<file path="src/rtl/noc_traffic_sequencer.sv">
// Run controller for the mesh traffic-generator PEs: drives start/enableSend,
// collects per-PE done, sequences concurrent or serial injection, drain and finish.
module noc_traffic_sequencer #(
  parameter int unsigned X            = 4,
  parameter int unsigned Y            = 4,
  parameter int unsigned PE_W         = 4,
  parameter int unsigned CNT_W        = 32,
  parameter int unsigned DRAIN_CYCLES = 100,
  parameter int unsigned TIMEOUT      = 100000
) (
  input  logic               clk,
  input  logic               rstn,
  input  logic               i_go,
  input  logic               i_mode,
  input  logic [X*Y-1:0]     i_pe_done,
  output logic               o_start,
  output logic [X*Y-1:0]     o_enable_send,
  output logic               o_busy,
  output logic               o_run_done,
  output logic               o_timeout,
  output logic [PE_W-1:0]    o_active_pe,
  output logic [CNT_W-1:0]   o_cycle_count
);

  localparam int unsigned N       = X * Y;
  localparam int unsigned DRAIN_W = $clog2(DRAIN_CYCLES + 1);
  localparam logic [DRAIN_W-1:0] DRAIN_LAST = DRAIN_W'(DRAIN_CYCLES - 1);
  localparam logic [CNT_W-1:0]   TIMEOUT_V  = CNT_W'(TIMEOUT);
  localparam bit                 TO_EN      = (TIMEOUT != 0);

  localparam logic [1:0] IDLE   = 2'd0;
  localparam logic [1:0] INJECT = 2'd1;
  localparam logic [1:0] DRAIN  = 2'd2;
  localparam logic [1:0] FINISH = 2'd3;

  logic [1:0]         state_r, state_s;
  logic               mode_r, mode_s;
  logic [N-1:0]       finished_r, finished_s;
  logic [N-1:0]       fin_now_s, handoff_s, enable_s;
  logic [DRAIN_W-1:0] drain_cnt_r, drain_cnt_s;
  logic [PE_W-1:0]    active_s;
  logic [CNT_W-1:0]   count_s, count_inc_s;
  logic               timeout_s;

  // Next-state and next-output computation for the run sequencer.
  always_comb begin
    state_s     = state_r;
    mode_s      = mode_r;
    finished_s  = finished_r;
    enable_s    = o_enable_send;
    drain_cnt_s = drain_cnt_r;
    active_s    = o_active_pe;
    count_s     = o_cycle_count;
    timeout_s   = o_timeout;
    // done is forced high by PEs whose enable is low, so only enabled bits count
    fin_now_s   = o_enable_send & i_pe_done;
    handoff_s   = mode_r ? (fin_now_s << 1) : {N{1'b0}};
    if (o_cycle_count == {CNT_W{1'b1}}) begin
      count_inc_s = o_cycle_count;
    end else begin
      count_inc_s = o_cycle_count + CNT_W'(1'b1);
    end

    case (state_r)
      IDLE: begin
        if (i_go) begin
          state_s    = INJECT;
          mode_s     = i_mode;
          finished_s = {N{1'b0}};
          count_s    = {CNT_W{1'b0}};
          timeout_s  = 1'b0;
          active_s   = {PE_W{1'b0}};
          enable_s   = i_mode ? {{(N-1){1'b0}}, 1'b1} : {N{1'b1}};
        end else begin
          enable_s   = {N{1'b0}};
        end
      end
      INJECT: begin
        count_s    = count_inc_s;
        finished_s = finished_r | fin_now_s;
        // serial handoff: next PE enabled on the same edge the active one finishes
        enable_s   = (o_enable_send & ~fin_now_s) | handoff_s;
        if (mode_r && (|fin_now_s) && (o_active_pe != PE_W'(N - 1))) begin
          active_s = o_active_pe + PE_W'(1'b1);
        end else begin
          active_s = o_active_pe;
        end
        // completion takes priority over a timeout landing on the same edge
        if (&finished_s) begin
          state_s     = DRAIN;
          enable_s    = {N{1'b0}};
          drain_cnt_s = {DRAIN_W{1'b0}};
        end else if (TO_EN && (count_inc_s == TIMEOUT_V)) begin
          state_s     = DRAIN;
          enable_s    = {N{1'b0}};
          timeout_s   = 1'b1;
          drain_cnt_s = {DRAIN_W{1'b0}};
        end else begin
          state_s     = INJECT;
        end
      end
      DRAIN: begin
        enable_s = {N{1'b0}};
        if (drain_cnt_r == DRAIN_LAST) begin
          state_s     = FINISH;
          drain_cnt_s = {DRAIN_W{1'b0}};
        end else begin
          drain_cnt_s = drain_cnt_r + DRAIN_W'(1'b1);
        end
      end
      FINISH: begin
        state_s  = IDLE;
        enable_s = {N{1'b0}};
      end
      default: begin
        state_s  = IDLE;
        enable_s = {N{1'b0}};
      end
    endcase
  end

  // State and registered outputs.
  always_ff @(posedge clk or negedge rstn) begin
    if (!rstn) begin
      state_r       <= IDLE;
      mode_r        <= 1'b0;
      finished_r    <= {N{1'b0}};
      drain_cnt_r   <= {DRAIN_W{1'b0}};
      o_start       <= 1'b0;
      o_enable_send <= {N{1'b0}};
      o_busy        <= 1'b0;
      o_run_done    <= 1'b0;
      o_timeout     <= 1'b0;
      o_active_pe   <= {PE_W{1'b0}};
      o_cycle_count <= {CNT_W{1'b0}};
    end else begin
      state_r       <= state_s;
      mode_r        <= mode_s;
      finished_r    <= finished_s;
      drain_cnt_r   <= drain_cnt_s;
      o_start       <= (state_s == INJECT) || (state_s == DRAIN);
      o_enable_send <= enable_s;
      o_busy        <= (state_s != IDLE);
      o_run_done    <= (state_s == FINISH);
      o_timeout     <= timeout_s;
      o_active_pe   <= active_s;
      o_cycle_count <= count_s;
    end
  end

endmodule

</file>
<file path="config.mk">
export PLATFORM = ihp-sg13g2
export DESIGN_NAME = noc_traffic_sequencer
export DESIGN_NICKNAME = d
export VERILOG_FILES = /design/src/rtl/noc_traffic_sequencer.sv
export SDC_FILE = /design/constraint.sdc
export NUM_CORES = 1
export LEC_CHECK = 0
export BUFFER_PORTS_ARGS = -buffer_cell sg13g2_buf_1
export CAP_MARGIN = 20
export CORE_ASPECT_RATIO = 0.9
export CORE_MARGIN = 20
export CORE_UTILIZATION = 45
export DETAILED_ROUTE_END_ITERATION = 8
export GPL_TIMING_DRIVEN = 1
export PLACE_DENSITY_LB_ADDON = 0.05
export SLEW_MARGIN = 20
export SYNTH_ARGS = -nofsm -noshare
export SYNTH_HDL_FRONTEND = slang
export SYNTH_SLANG_ARGS = --single-unit
</file>
<file path="constraint.sdc">
create_clock -name clk -period 2.2 [get_ports clk]
set_input_delay 0 -clock clk [delete_from_list [all_inputs] [get_ports clk]]
set_output_delay 0 -clock clk [all_outputs]
set_load 0.01 [all_outputs]
</file>
After elaboration in Yosys (flattened, before gate mapping)

Cells that the tools add are included.

ROM bits: 0
Latch bits: 0
RAM bits: 0
Word-level logic and storage cells: 76
Register bits after elaboration: 82
Output and inout port bits: 56
Memories kept: 0
Input port bits: 20

Magnitude comparators: 0
Div/mod/pow operators: 0
Equal/unequal tests: 15
Mux-type cells: 27
$mul: 0
Shift-type cells: 0
Reductions and logical operators: 15
$add $sub $neg: 3
Bitwise operators: 5

Operator list:

| kind                    | number |
|---|---|
| $mux W16                | 6 |
| $mux W32                | 2 |
| $pmux W32 S2            | 1 |
| $pmux W16 S3            | 1 |
| $add A32 B1 Y32 const B | 1 |
| $and A16 B16 Y16        | 2 |
| $eq A32 B17 Y1 const B  | 1 |
| $eq A32 B32 Y1 const B  | 1 |
| $or A16 B16 Y16         | 2 |
| $pmux W16 S2            | 1 |
| $mux W7                 | 3 |
| $not A16 Y16            | 1 |
| $reduce_and A16 Y1      | 1 |
| $reduce_or A16 Y1       | 1 |
| $pmux W7 S2             | 1 |
| $eq A2 B2 Y1 const B    | 4 |
| $mux W2                 | 4 |
| $mux W4                 | 2 |
| $ne A2 B2 Y1 const B    | 4 |
| $pmux W2 S4             | 1 |
| $pmux W4 S2             | 1 |
| $add A7 B1 Y7 const B   | 1 |
| $eq A7 B7 Y1 const B    | 1 |
| $reduce_and A2 Y1       | 3 |
| 13 further kinds        | 19 |

Logic depth before layout (Yosys ltp)

Gate-level depths: netlist of run 1.

Depth after elaboration: 8
Depth in mapped cells: 10
Mapped depth without buffers: 6

Worst setup path before layout of run 1

No wires, ideal clock.

Kind: reg-to-reg
Start: reg o_cycle_count[7]
End: reg o_cycle_count[27]
Setup time: 0.138 ns
Data arrival time: 1.436 ns
Path slack: 0.626 ns
Path buffers: 2
Cell stages (with the launch flop): 9
Period minus slack after synthesis: 1.574 ns
Required time: 2.062 ns
Cell sequence: dfrbpq_1 -> nand4_1 -> nor4_2 -> buf_2 -> and4_1 -> buf_2 -> nand4_1 -> or2_1 -> a221oi_1

Word-level cells in the longest chain between the ends: 3
Elaborated cells on any way between the ends: 4
Those cells by class: 1 x add/sub; 1 x eq/ne; 2 x mux

RTL lines:

| what                                                     | RTL line | source |
|---|---|---|
| from (decl)                                              | 22       | `output logic [CNT_W-1:0] o_cycle_count` |
| from (signal assigned)                                   | 135      | `o_cycle_count <= {CNT_W{1'b0}};` |
| from (signal assigned)                                   | 147      | `o_cycle_count <= count_s;` |
| $add A32 B1 Y32 / $eq A32 B32 Y1 (equally long branches) | 61, 58   |  |
| $mux W32 (*)                                             | 58       | `if (o_cycle_count == {CNT_W{1'b1}}) begin` |
| $pmux W32 S2 (*)                                         | 64       | `case (state_r)` |

Mark *: on every way between the ends. The rest lies on a longest branch, timed or not.
A chain may end at the register's enable or synchronous reset.

Worst setup path in the final report of run 1

Start: reg o_cycle_count[5]
End: reg o_enable_send[4]

Word-level cells in the longest chain between the ends: 6
Elaborated cells on any way between the ends: 7
Those cells by class: 1 x add/sub; 2 x eq/ne; 4 x mux

RTL lines:

| what                                                     | RTL line | source |
|---|---|---|
| $add A32 B1 Y32 / $eq A32 B32 Y1 (equally long branches) | 61, 58   |  |
| $mux W32 (*)                                             | 58       |  |
| $eq A32 B17 Y1 (*)                                       | 93       | `end else if (TO_EN && (count_inc_s == TIMEOUT_V)) begin` |
| $mux W16 (*)                                             | 93       |  |
| $mux W16 (*)                                             | 89       | `if (&finished_s) begin` |
| $pmux W16 S3 (*)                                         | 64       |  |
| named net enable_s[4]                                    | 39       | `logic [N-1:0] fin_now_s, handoff_s, enable_s;` |
| to (signal assigned)                                     | 130      | `o_enable_send <= {N{1'b0}};` |
| to (signal assigned)                                     | 142      | `o_enable_send <= enable_s;` |
| to (decl)                                                | 17       | `output logic [X*Y-1:0] o_enable_send,` |

Mark *: on every way through the listed nets, which the timed path passes. The rest lies on a longest branch.

==> results of run 1 <==
## layout by cell type (no fill, tap or decap), types with 9 or more instances in the layout
| cell | Yosys | final |
|---|---|---|
| buf_1 | 29 | 117 |
| dfrbpq_1 | 82 | 82 |
| a21oi_1 | 56 | 56 |
| inv_1 | 29 | 43 |
| nor2_1 | 42 | 42 |
| o21ai_1 | 38 | 38 |
| and2_1 | 31 | 31 |
| a22oi_1 | 25 | 25 |
| dlygate4sd3_1 | 0 | 23 |
| nand3_1 | 22 | 22 |
| nand2_1 | 18 | 18 |
| nor3_1 | 17 | 17 |
| buf_8 | 2 | 16 |
| nand4_1 | 15 | 15 |
| a221oi_1 | 14 | 14 |
| nor2b_1 | 13 | 13 |
| nor4_1 | 10 | 10 |
| and4_1 | 9 | 9 |
| nand2b_1 | 9 | 9 |
## power groups by stage
stage	sequential (mW)	combinational (mW)	clock [mW]
floorplan	2.53	0.296	0
global placement	2.54	0.510	0
detailed placement	2.55	0.508	0
CTS	2.52	0.541	1.01
global route	2.55	0.600	1.07
finish	2.53	0.533	0.992
## worst min path at each step
| stage | cells after the start | slack [ns] | to |
|---|---|---|---|
| 6_report | 3 | 0.27 | mode_r |
| 5_1_grt | 3 | 0.24 | mode_r |
| 3_5_place_dp | 2 | 0.21 | mode_r |
| 3_3_place_gp | 2 | 0.22 | mode_r |
| 4_1_cts | 3 | 0.24 | mode_r |
| 2_1_floorplan | 0 | 0.1 | drain_cnt_r[0] |
## timing repair
item | CTS | global route
endpoints found under the hold margin | 33 | 0
resized for setup | 0 | 0
hold buffers | 23 | 0
setup endpoints to repair | 0 | 0
## cell families (layout without fill, tap and decap cells)
family                 after synthesis  count (layout)  synth area share
flip-flops                          82              82             0.519
AND/OR/NAND/NOR                    198             198             0.235
AO/OA/AOI/OAI                      138             138             0.180
XOR/XNOR                             2               2           0.00375
buffers and inverters               63             200            0.0572
multiplexers                         2               2           0.00469
## layer usage
metal / wire length [um] / GRT usage / vias up
Metal5: 0 / 0 / -
Metal3: 8300 / 0.140 / 68
Metal1: - / - / 2058
Metal2: 8650 / 0.197 / 1867
Metal4: 283 / 0.000157 / 0
## area by class of cell
| cell class | count | area [um^2] |
|---|---|---|
| fillers | 939 | 7520 |
| multi-input cells | 340 | 3280 |
| clock buffers | 17 | 392 |
| clock inverters | 14 | 76.2 |
| flip-flops and latches | 82 | 4020 |
| repair buffers | 140 | 1220 |
| inverters | 29 | 158 |
## per-stage QoR
stage | instance area (um^2) | total power, mW | instances | setup slack, ns
4_1_cts | 9140 | 4.07 | 622 | 0.367
3_5_place_dp | 8300 | 3.06 | 568 | 0.390
6_report | 9140 | 4.05 | 622 | 0.382
3_3_place_gp | 8300 | 3.05 | 568 | 0.471
5_1_grt | 9140 | 4.22 | 622 | 0.214
2_1_floorplan | 7740 | 2.82 | 485 | 0.626
## critical path, stage by stage, from the launching register on
cell      delay [ns]
dfrbpq_1        0.25
nand4_1         0.23
nor4_2          0.19
buf_1           0.17
nand4_1         0.12
a221oi_1        0.25
or2_1           0.17
buf_1           0.20
o21ai_1         0.10
## state kept, by name, summed over array words and instances (netlist names)
name / flops
o_cycle_count: 32
finished_r: 16
o_enable_send: 16
drain_cnt_r: 7
o_active_pe: 4
state_r: 2
mode_r: 1
o_busy: 1
o_run_done: 1
o_start: 1
o_timeout: 1
==> results.json, run 1 <==
{
  "timing.setup.tns_ns": 0,
  "avgSynthCellArea_um2": 16.0,
  "cellPowerDensity_nw_per_um2": 443,
  "r2r-start": "o_cycle_count[5]",
  "swShare": 0.220,
  "violations": "fanout limit",
  "wire_per_inst_um": 27.7,
  "min_period_ns": 1.82,
  "worstPathArrival_ns": 2.03,
  "clkLatencyLatePin_ns": 0.34,
  "worst_slew_pin_slew_ns": 0.282,
  "max_freq_ghz": 0.550,
  "syn_area_um2": 7740,
  "fp.dieW_um": 178,
  "report.final.setup_viol": 0,
  "slew_headroom": 0.888,
  "clock_sinks": 82,
  "num_antenna_cells": 0,
  "clk_pin_slew_ns": 0.04,
  "placementRows": 32,
  "cts_made_buffers": 17,
  "cp_max_fo": 8,
  "portBuffers": 75,
  "overflow": 0,
  "core-area_um2": 16700,
  "fp.dieArea_um2": 29300,
  "drt_iter0_drc": 240,
  "r2r_end": "o_enable_send[4]",
  "taps": 0,
  "rsz0062_at_grt": "false",
  "status": "finished with violations",
  "drv_fanout": 1,
  "crit_path_start": "o_cycle_count[5]",
  "peakVddDrop_uv": 7480,
  "critPathCapture": "o_enable_send[4]",
  "grt_start_max_net_pins": 17,
  "initial_core_util": 0.464,
  "yosysTopAreaCellShare": 0.519,
  "combPwrFrac": 0.132,
  "viasPerCell": 6.42,
  "final_util": 0.549,
  "die_h_um": 164,
  "netlist_top_cells_area": "dfrbpq_1, a21oi_1, o21ai_1",
  "fin_skew_ns": 0.00572,
  "whs_ns": 0.267,
  "synthCells": 485,
  "switchingPower_mw": 0.891,
  "root_buffer": "buf_4",
  "post-route-period-util": 0.826,
  "synth.most_common_cell": "dfrbpq_1",
  "min_path_type": "in2reg",
  "seq_area_frac_synth": 0.519,
  "drc_errors": 0,
  "start_kind": "register",
  "antenna_found_initial": 0,
  "track_usage": 0.0826,
  "htreeDepth": 4,
  "grt_pass1_wl_um": 27500,
  "slew_violations": 0,
  "reg2reg_depth": 8,
  "wl_um": 17200,
  "reg2reg_setup_slack_ns": 0.38,
  "num-nets-final": 630,
  "p_int_mw": 3.16,
  "vias": 3993,
  "path_class": "reg2reg",
  "place.gp.congestion": 0.505,
  "cp_data_required_time_ns": 2.41,
  "netlist_top_cells_count": "dfrbpq_1, a21oi_1, nor2_1, o21ai_1, and2_1",
  "drt_pass1_iterations": 4,
  "ys_seq_elements": 82,
  "hold_viol": 0,
  "cts_tree": "built",
  "io_pins": 76,
  "first_global_vias": 4156,
  "syn_nets": 505,
  "cts_max_path_buffers": 2,
  "post-dp-hpwl_um": 13100,
  "yosys_most_used_dff": "dfrbpq_1",
  "power.share.clock": 0.245,
  "drive_gt1_frac": 0.0289,
  "ys_types": 27,
  "syn2layout_area_growth_pct": 18.2,
  "synth_area_leader_cell": "dfrbpq_1",
  "critPathCaptureType": "register",
  "maxCapViolCount": 0,
  "hold_path.startpoint": "i_mode",
  "ant_nets": 0,
  "post-cts-setup-buffers": 0,
  "yosys_warnings": 1,
  "seqPwrFrac": 0.624,
  "leakage_nw": 514
}
Note: power is estimated with default switching activity, not from simulation.
==> run 2: changes to the inputs <==
clock period = 1.85 ns   (was 2.2 ns; I/O delays follow)
==> results.json, run 2 (synthesis gave the netlist of run 1 again) <==
{
  "wl_metal3_um": 8370,
  "drive_gt1_frac": 0.0351,
  "grt_pass1_wl_um": 28200,
  "track_usage": 0.0843,
  "wl_um": 17500,
  "min_period_ns": 1.73,
  "ant_nets": 0,
  "fin_skew_ns": 0.00440,
  "top_register": "o_cycle_count",
  "largest_register_ff_count": 32,
  "post-route-period-util": 0.935,
  "viasPerCell": 6.49,
  "taps": 0,
  "first_global_vias": 4190,
  "drv_fanout": 1,
  "syn2layout_area_growth_pct": 18.4,
  "cp_data_required_time_ns": 2.05,
  "drt_pass1_iterations": 4,
  "violations": "fanout limit",
  "cts_tree": "built",
  "layout_commonest_cell": "buf_1",
  "slew_headroom": 0.888,
  "drt_iter0_drc": 269,
  "slew_violations": 0,
  "placementRows": 32,
  "timing.setup.tns_ns": 0,
  "wl_metal4_um": 521,
  "min_path_type": "in2async",
  "grt_start_max_net_pins": 17,
  "num_antenna_cells": 0,
  "wl_metal2_um": 8640,
  "place.gp.congestion": 0.508,
  "report.final.setup_viol": 0,
  "worst_slew_pin_slew_ns": 0.281,
  "reg2reg_setup_slack_ns": 0.12,
  "vias": 4065,
  "cts_made_buffers": 17,
  "post_layout_nonfiller_instances": 626,
  "root_buffer": "buf_4",
  "start_kind": "register",
  "num-nets-final": 634,
  "htreeDepth": 4,
  "portBuffers": 75,
  "drc_errors": 0,
  "peakVddDrop_uv": 5050,
  "status": "finished with violations",
  "max_freq_ghz": 0.578,
  "wire_per_inst_um": 28.0,
  "fin_total_pwr_mw": 4.82,
  "top_regs": "o_cycle_count x32, finished_r x16, o_enable_send x16",
  "r2r-start": "o_cycle_count[7]",
  "cp_max_fo": 8,
  "clk_pin_slew_ns": 0.04,
  "post-dp-hpwl_um": 13500,
  "rsz0062_at_grt": "false",
  "r2r_end": "o_cycle_count[27]",
  "io_pins": 76,
  "dp_cells": 574,
  "path_class": "reg2reg",
  "clkLatencyLatePin_ns": 0.34,
  "core-area_um2": 16700,
  "highest_layer": "Metal4",
  "die_h_um": 164,
  "clock_sinks": 82,
  "leakage_nw": 510,
  "maxCapViolCount": 0,
  "cts_max_path_buffers": 2,
  "cellPowerDensity_nw_per_um2": 526,
  "critPathCaptureType": "register",
  "reg2reg_depth": 7,
  "overflow": 0,
  "antenna_found_initial": 0,
  "worstPathArrival_ns": 1.93,
  "layout_common_cells": "buf_1, dfrbpq_1, a21oi_1",
  "fp.dieW_um": 178,
  "fp.dieArea_um2": 29300,
  "hold_viol": 0,
  "initial_core_util": 0.464
}
-- run 2: cell types whose count changed in the layout (fill, tap and decap cells not counted), sizes merged --
cell and change:
dlygate4sd3 -3, buf +7
-- run 2: how the worst max path moves through the flow --
stage                      from                 to  slack (ns)
2_1_floorplan  o_cycle_count[7]  o_cycle_count[27]        0.28
3_3_place_gp   o_cycle_count[7]  o_cycle_count[27]        0.24
3_5_place_dp   o_cycle_count[7]  o_cycle_count[27]        0.16
4_1_cts        o_cycle_count[7]  o_cycle_count[27]        0.14
5_1_grt        o_cycle_count[7]  o_cycle_count[24]        0.02
6_report       o_cycle_count[7]  o_cycle_count[27]        0.12
-- run 2: cell type report --
| type | count | area, um^2 |
|---|---|---|
| Clock buffer | 17 | 392 |
| Clock inverter | 14 | 76.2 |
| Timing Repair Buffer | 144 | 1240 |
| Fill cell | 963 | 7500 |
| Multi-Input combinational cell | 340 | 3280 |
| Inverter | 29 | 158 |
| Sequential cell | 82 | 4020 |
-- run 2: where the power goes --
part	internal [mW]	switching [mW]	total (mW)
registers	2.82	0.183	3.00
logic	0.268	0.376	0.645
clock network	0.675	0.496	1.17
total	3.76	1.06	4.82
-- run 2: critical path, stage by stage, from the launching register on --
cell      delay [ns]
dfrbpq_1        0.24
nand4_1         0.22
nor4_2          0.20
buf_1           0.17
and4_1          0.27
nand4_1         0.22
or2_1           0.15
a221oi_1        0.12
-- run 2: per-stage QoR --
step / hold slack, ns / worst slack [ns] / util / area (um^2)
5_1_grt: 0.0335 / 0.0168 / 0.550 / 9160
3_3_place_gp: 0.228 / 0.238 / 0.502 / 8360
2_1_floorplan: 0.0970 / 0.276 / - / 7740
3_5_place_dp: 0.222 / 0.163 / 0.502 / 8360
4_1_cts: 0.0188 / 0.137 / 0.549 / 9150
6_report: 0.0190 / 0.121 / 0.550 / 9160
-- run 2: what timing repair did --
action,CTS,global route
hold buffers,20,0
setup buffers,0,1
resized for setup,0,0
endpoints found under the setup margin,0,4
endpoints found under the hold margin,30,0
-- run 2: metal layers --
metal / global-route usage / vias to the layer above
Metal5: 0 / -
Metal4: 0.000944 / 0
Metal3: 0.141 / 93
Metal2: 0.203 / 1891
Metal1: - / 2081
==> run 3: changes to the inputs <==
REMOVE_ABC_BUFFERS = 1   (was default)
==> results.json, run 3 (synthesis gave the netlist of run 1 again) <==
{
  "drive_gt1_frac": 0.0413,
  "drt_iter0_drc": 215,
  "final_cell_area_um2": 9180,
  "post-dp-hpwl_um": 13000,
  "min_period_ns": 1.68,
  "switchingPower_mw": 1.06,
  "clk_pin_slew_ns": 0.04,
  "portBuffers": 75,
  "critPathMaxStageDelay_ns": 0.25,
  "min_path_type": "in2reg",
  "placed_area_um2": 8360,
  "slowest_stage": "and4_2",
  "wire_per_inst_um": 27.5,
  "place.gp.congestion": 0.503,
  "cellPowerDensity_nw_per_um2": 525,
  "combPwrFrac": 0.133,
  "root_buffer": "buf_4",
  "status": "finished with violations",
  "ant_nets": 0,
  "htreeDepth": 4,
  "power.share.clock": 0.245,
  "fin_skew_ns": 0.00478,
  "cts_made_buffers": 17,
  "drt_pass1_iterations": 4,
  "leakage_nw": 508,
  "overflow": 0,
  "antenna_found_initial": 0,
  "drv_fanout": 1,
  "max_freq_ghz": 0.594,
  "worstPathArrival_ns": 1.88,
  "die_h_um": 164,
  "cp_max_fo": 8,
  "first_global_vias": 4046,
  "critPathCaptureType": "register",
  "initial_core_util": 0.464,
  "rsz0062_at_grt": "false",
  "top_regs": "o_cycle_count x32, finished_r x16, o_enable_send x16",
  "num-nets-final": 637,
  "fp.dieArea_um2": 29300,
  "drc_errors": 0,
  "report.final.setup_viol": 0,
  "io_pins": 76,
  "p_int_mw": 3.76,
  "maxCapViolCount": 0,
  "hold_viol": 0,
  "start_kind": "register",
  "setup_slack_ns": 0.166,
  "viasPerCell": 6.48,
  "core-area_um2": 16700,
  "track_usage": 0.0800,
  "grt_start_max_net_pins": 17,
  "clkLatencyLatePin_ns": 0.34,
  "top_register": "o_cycle_count",
  "slew_headroom": 0.896,
  "path_class": "reg2reg",
  "regArea_um2": 4020,
  "clock_sinks": 82,
  "cts_max_path_buffers": 2,
  "peakVddDrop_uv": 6410,
  "layout_commonest_cell": "buf_1",
  "multi_input_area_um2": 3280,
  "taps": 0,
  "nFillCells": 969,
  "fp.dieW_um": 178,
  "placementRows": 32,
  "largest_register_ff_count": 32,
  "post-route-period-util": 0.910,
  "wl_um": 17300,
  "slew_violations": 0,
  "violations": "fanout limit",
  "path_cells": "nand4_1 -> buf_2 -> nor4_2 -> buf_2 -> and4_2 -> nand4_1 -> or2_1 -> a221oi_1",
  "swShare": 0.221,
  "seqPwrFrac": 0.622,
  "grt_pass1_wl_um": 26600,
  "cp_data_required_time_ns": 2.05,
  "layout_common_cells": "buf_1, dfrbpq_1, a21oi_1",
  "vias": 4076,
  "num_antenna_cells": 0,
  "cts_tree": "built",
  "worst_slew_pin_slew_ns": 0.260,
  "timing.setup.tns_ns": 0,
  "place_ws_ns": 0.0817,
  "syn2layout_area_growth_pct": 18.7
}
==> run 3: stage by stage <==
stage	util	std cells	hold WS, ns	power (mW)
floorplan	-	451	0.0804	3.33
global placement	0.502	575	0.233	3.63
detailed placement	0.502	575	0.216	3.64
CTS	0.549	626	0.256	4.84
global route	0.551	629	0.261	5.02
finish	0.551	629	0.257	4.82
==> run 3: final timing paths <==
kind,start,to,slack (ns),cells after the start
max,o_cycle_count[5],o_cycle_count[27],0.17,8
min,i_mode,mode_r,0.26,3
max reg2reg,o_cycle_count[5],o_cycle_count[27],0.17,8
min reg2reg,finished_r[13],finished_r[13],0.28,2
max in group asynchronous,rstn,finished_r[15],0.96,4
min in group asynchronous,rstn,o_active_pe[0],0.35,2
==> run 3: repair_timing <==
item,CTS,global route
endpoints found under the hold margin,35,0
gates resized for setup,0,2
hold buffers,20,0
setup buffers,0,3
endpoints found under the setup margin,0,33
==> run 3: power groups by stage <==
| stage | combinational, mW | clock [mW] | sequential [mW] |
|---|---|---|---|
| finish | 0.644 | 1.18 | 3.00 |
| CTS | 0.647 | 1.20 | 3.00 |
| floorplan | 0.298 | 0 | 3.03 |
| global placement | 0.614 | 0 | 3.02 |
| global route | 0.730 | 1.27 | 3.03 |
| detailed placement | 0.615 | 0 | 3.02 |
==> run 3: per-layer routing <==
layer	wire [um]	GRT usage	vias to the layer above
Metal1	-	-	2081
Metal2	8730	0.192	1919
Metal3	8140	0.134	74
Metal4	365	0	2
Metal5	36	0	-
==> run 3: final cells by class <==
type / instances / share of cell area
Timing Repair Buffer: 147 / 0.137
Clock buffer: 17 / 0.0427
Multi-Input combinational cell: 340 / 0.357
Inverter: 29 / 0.0172
Clock inverter: 14 / 0.00830
Sequential cell: 82 / 0.437
==> run 3: worst max-delay path: cells and delay by family (launching register included) <==
kind / cells / cell delay (ns)
flops: 1 / 0.24
buf+inv: 2 / 0.28
compound gates: 1 / 0.11
simple gates: 5 / 0.91
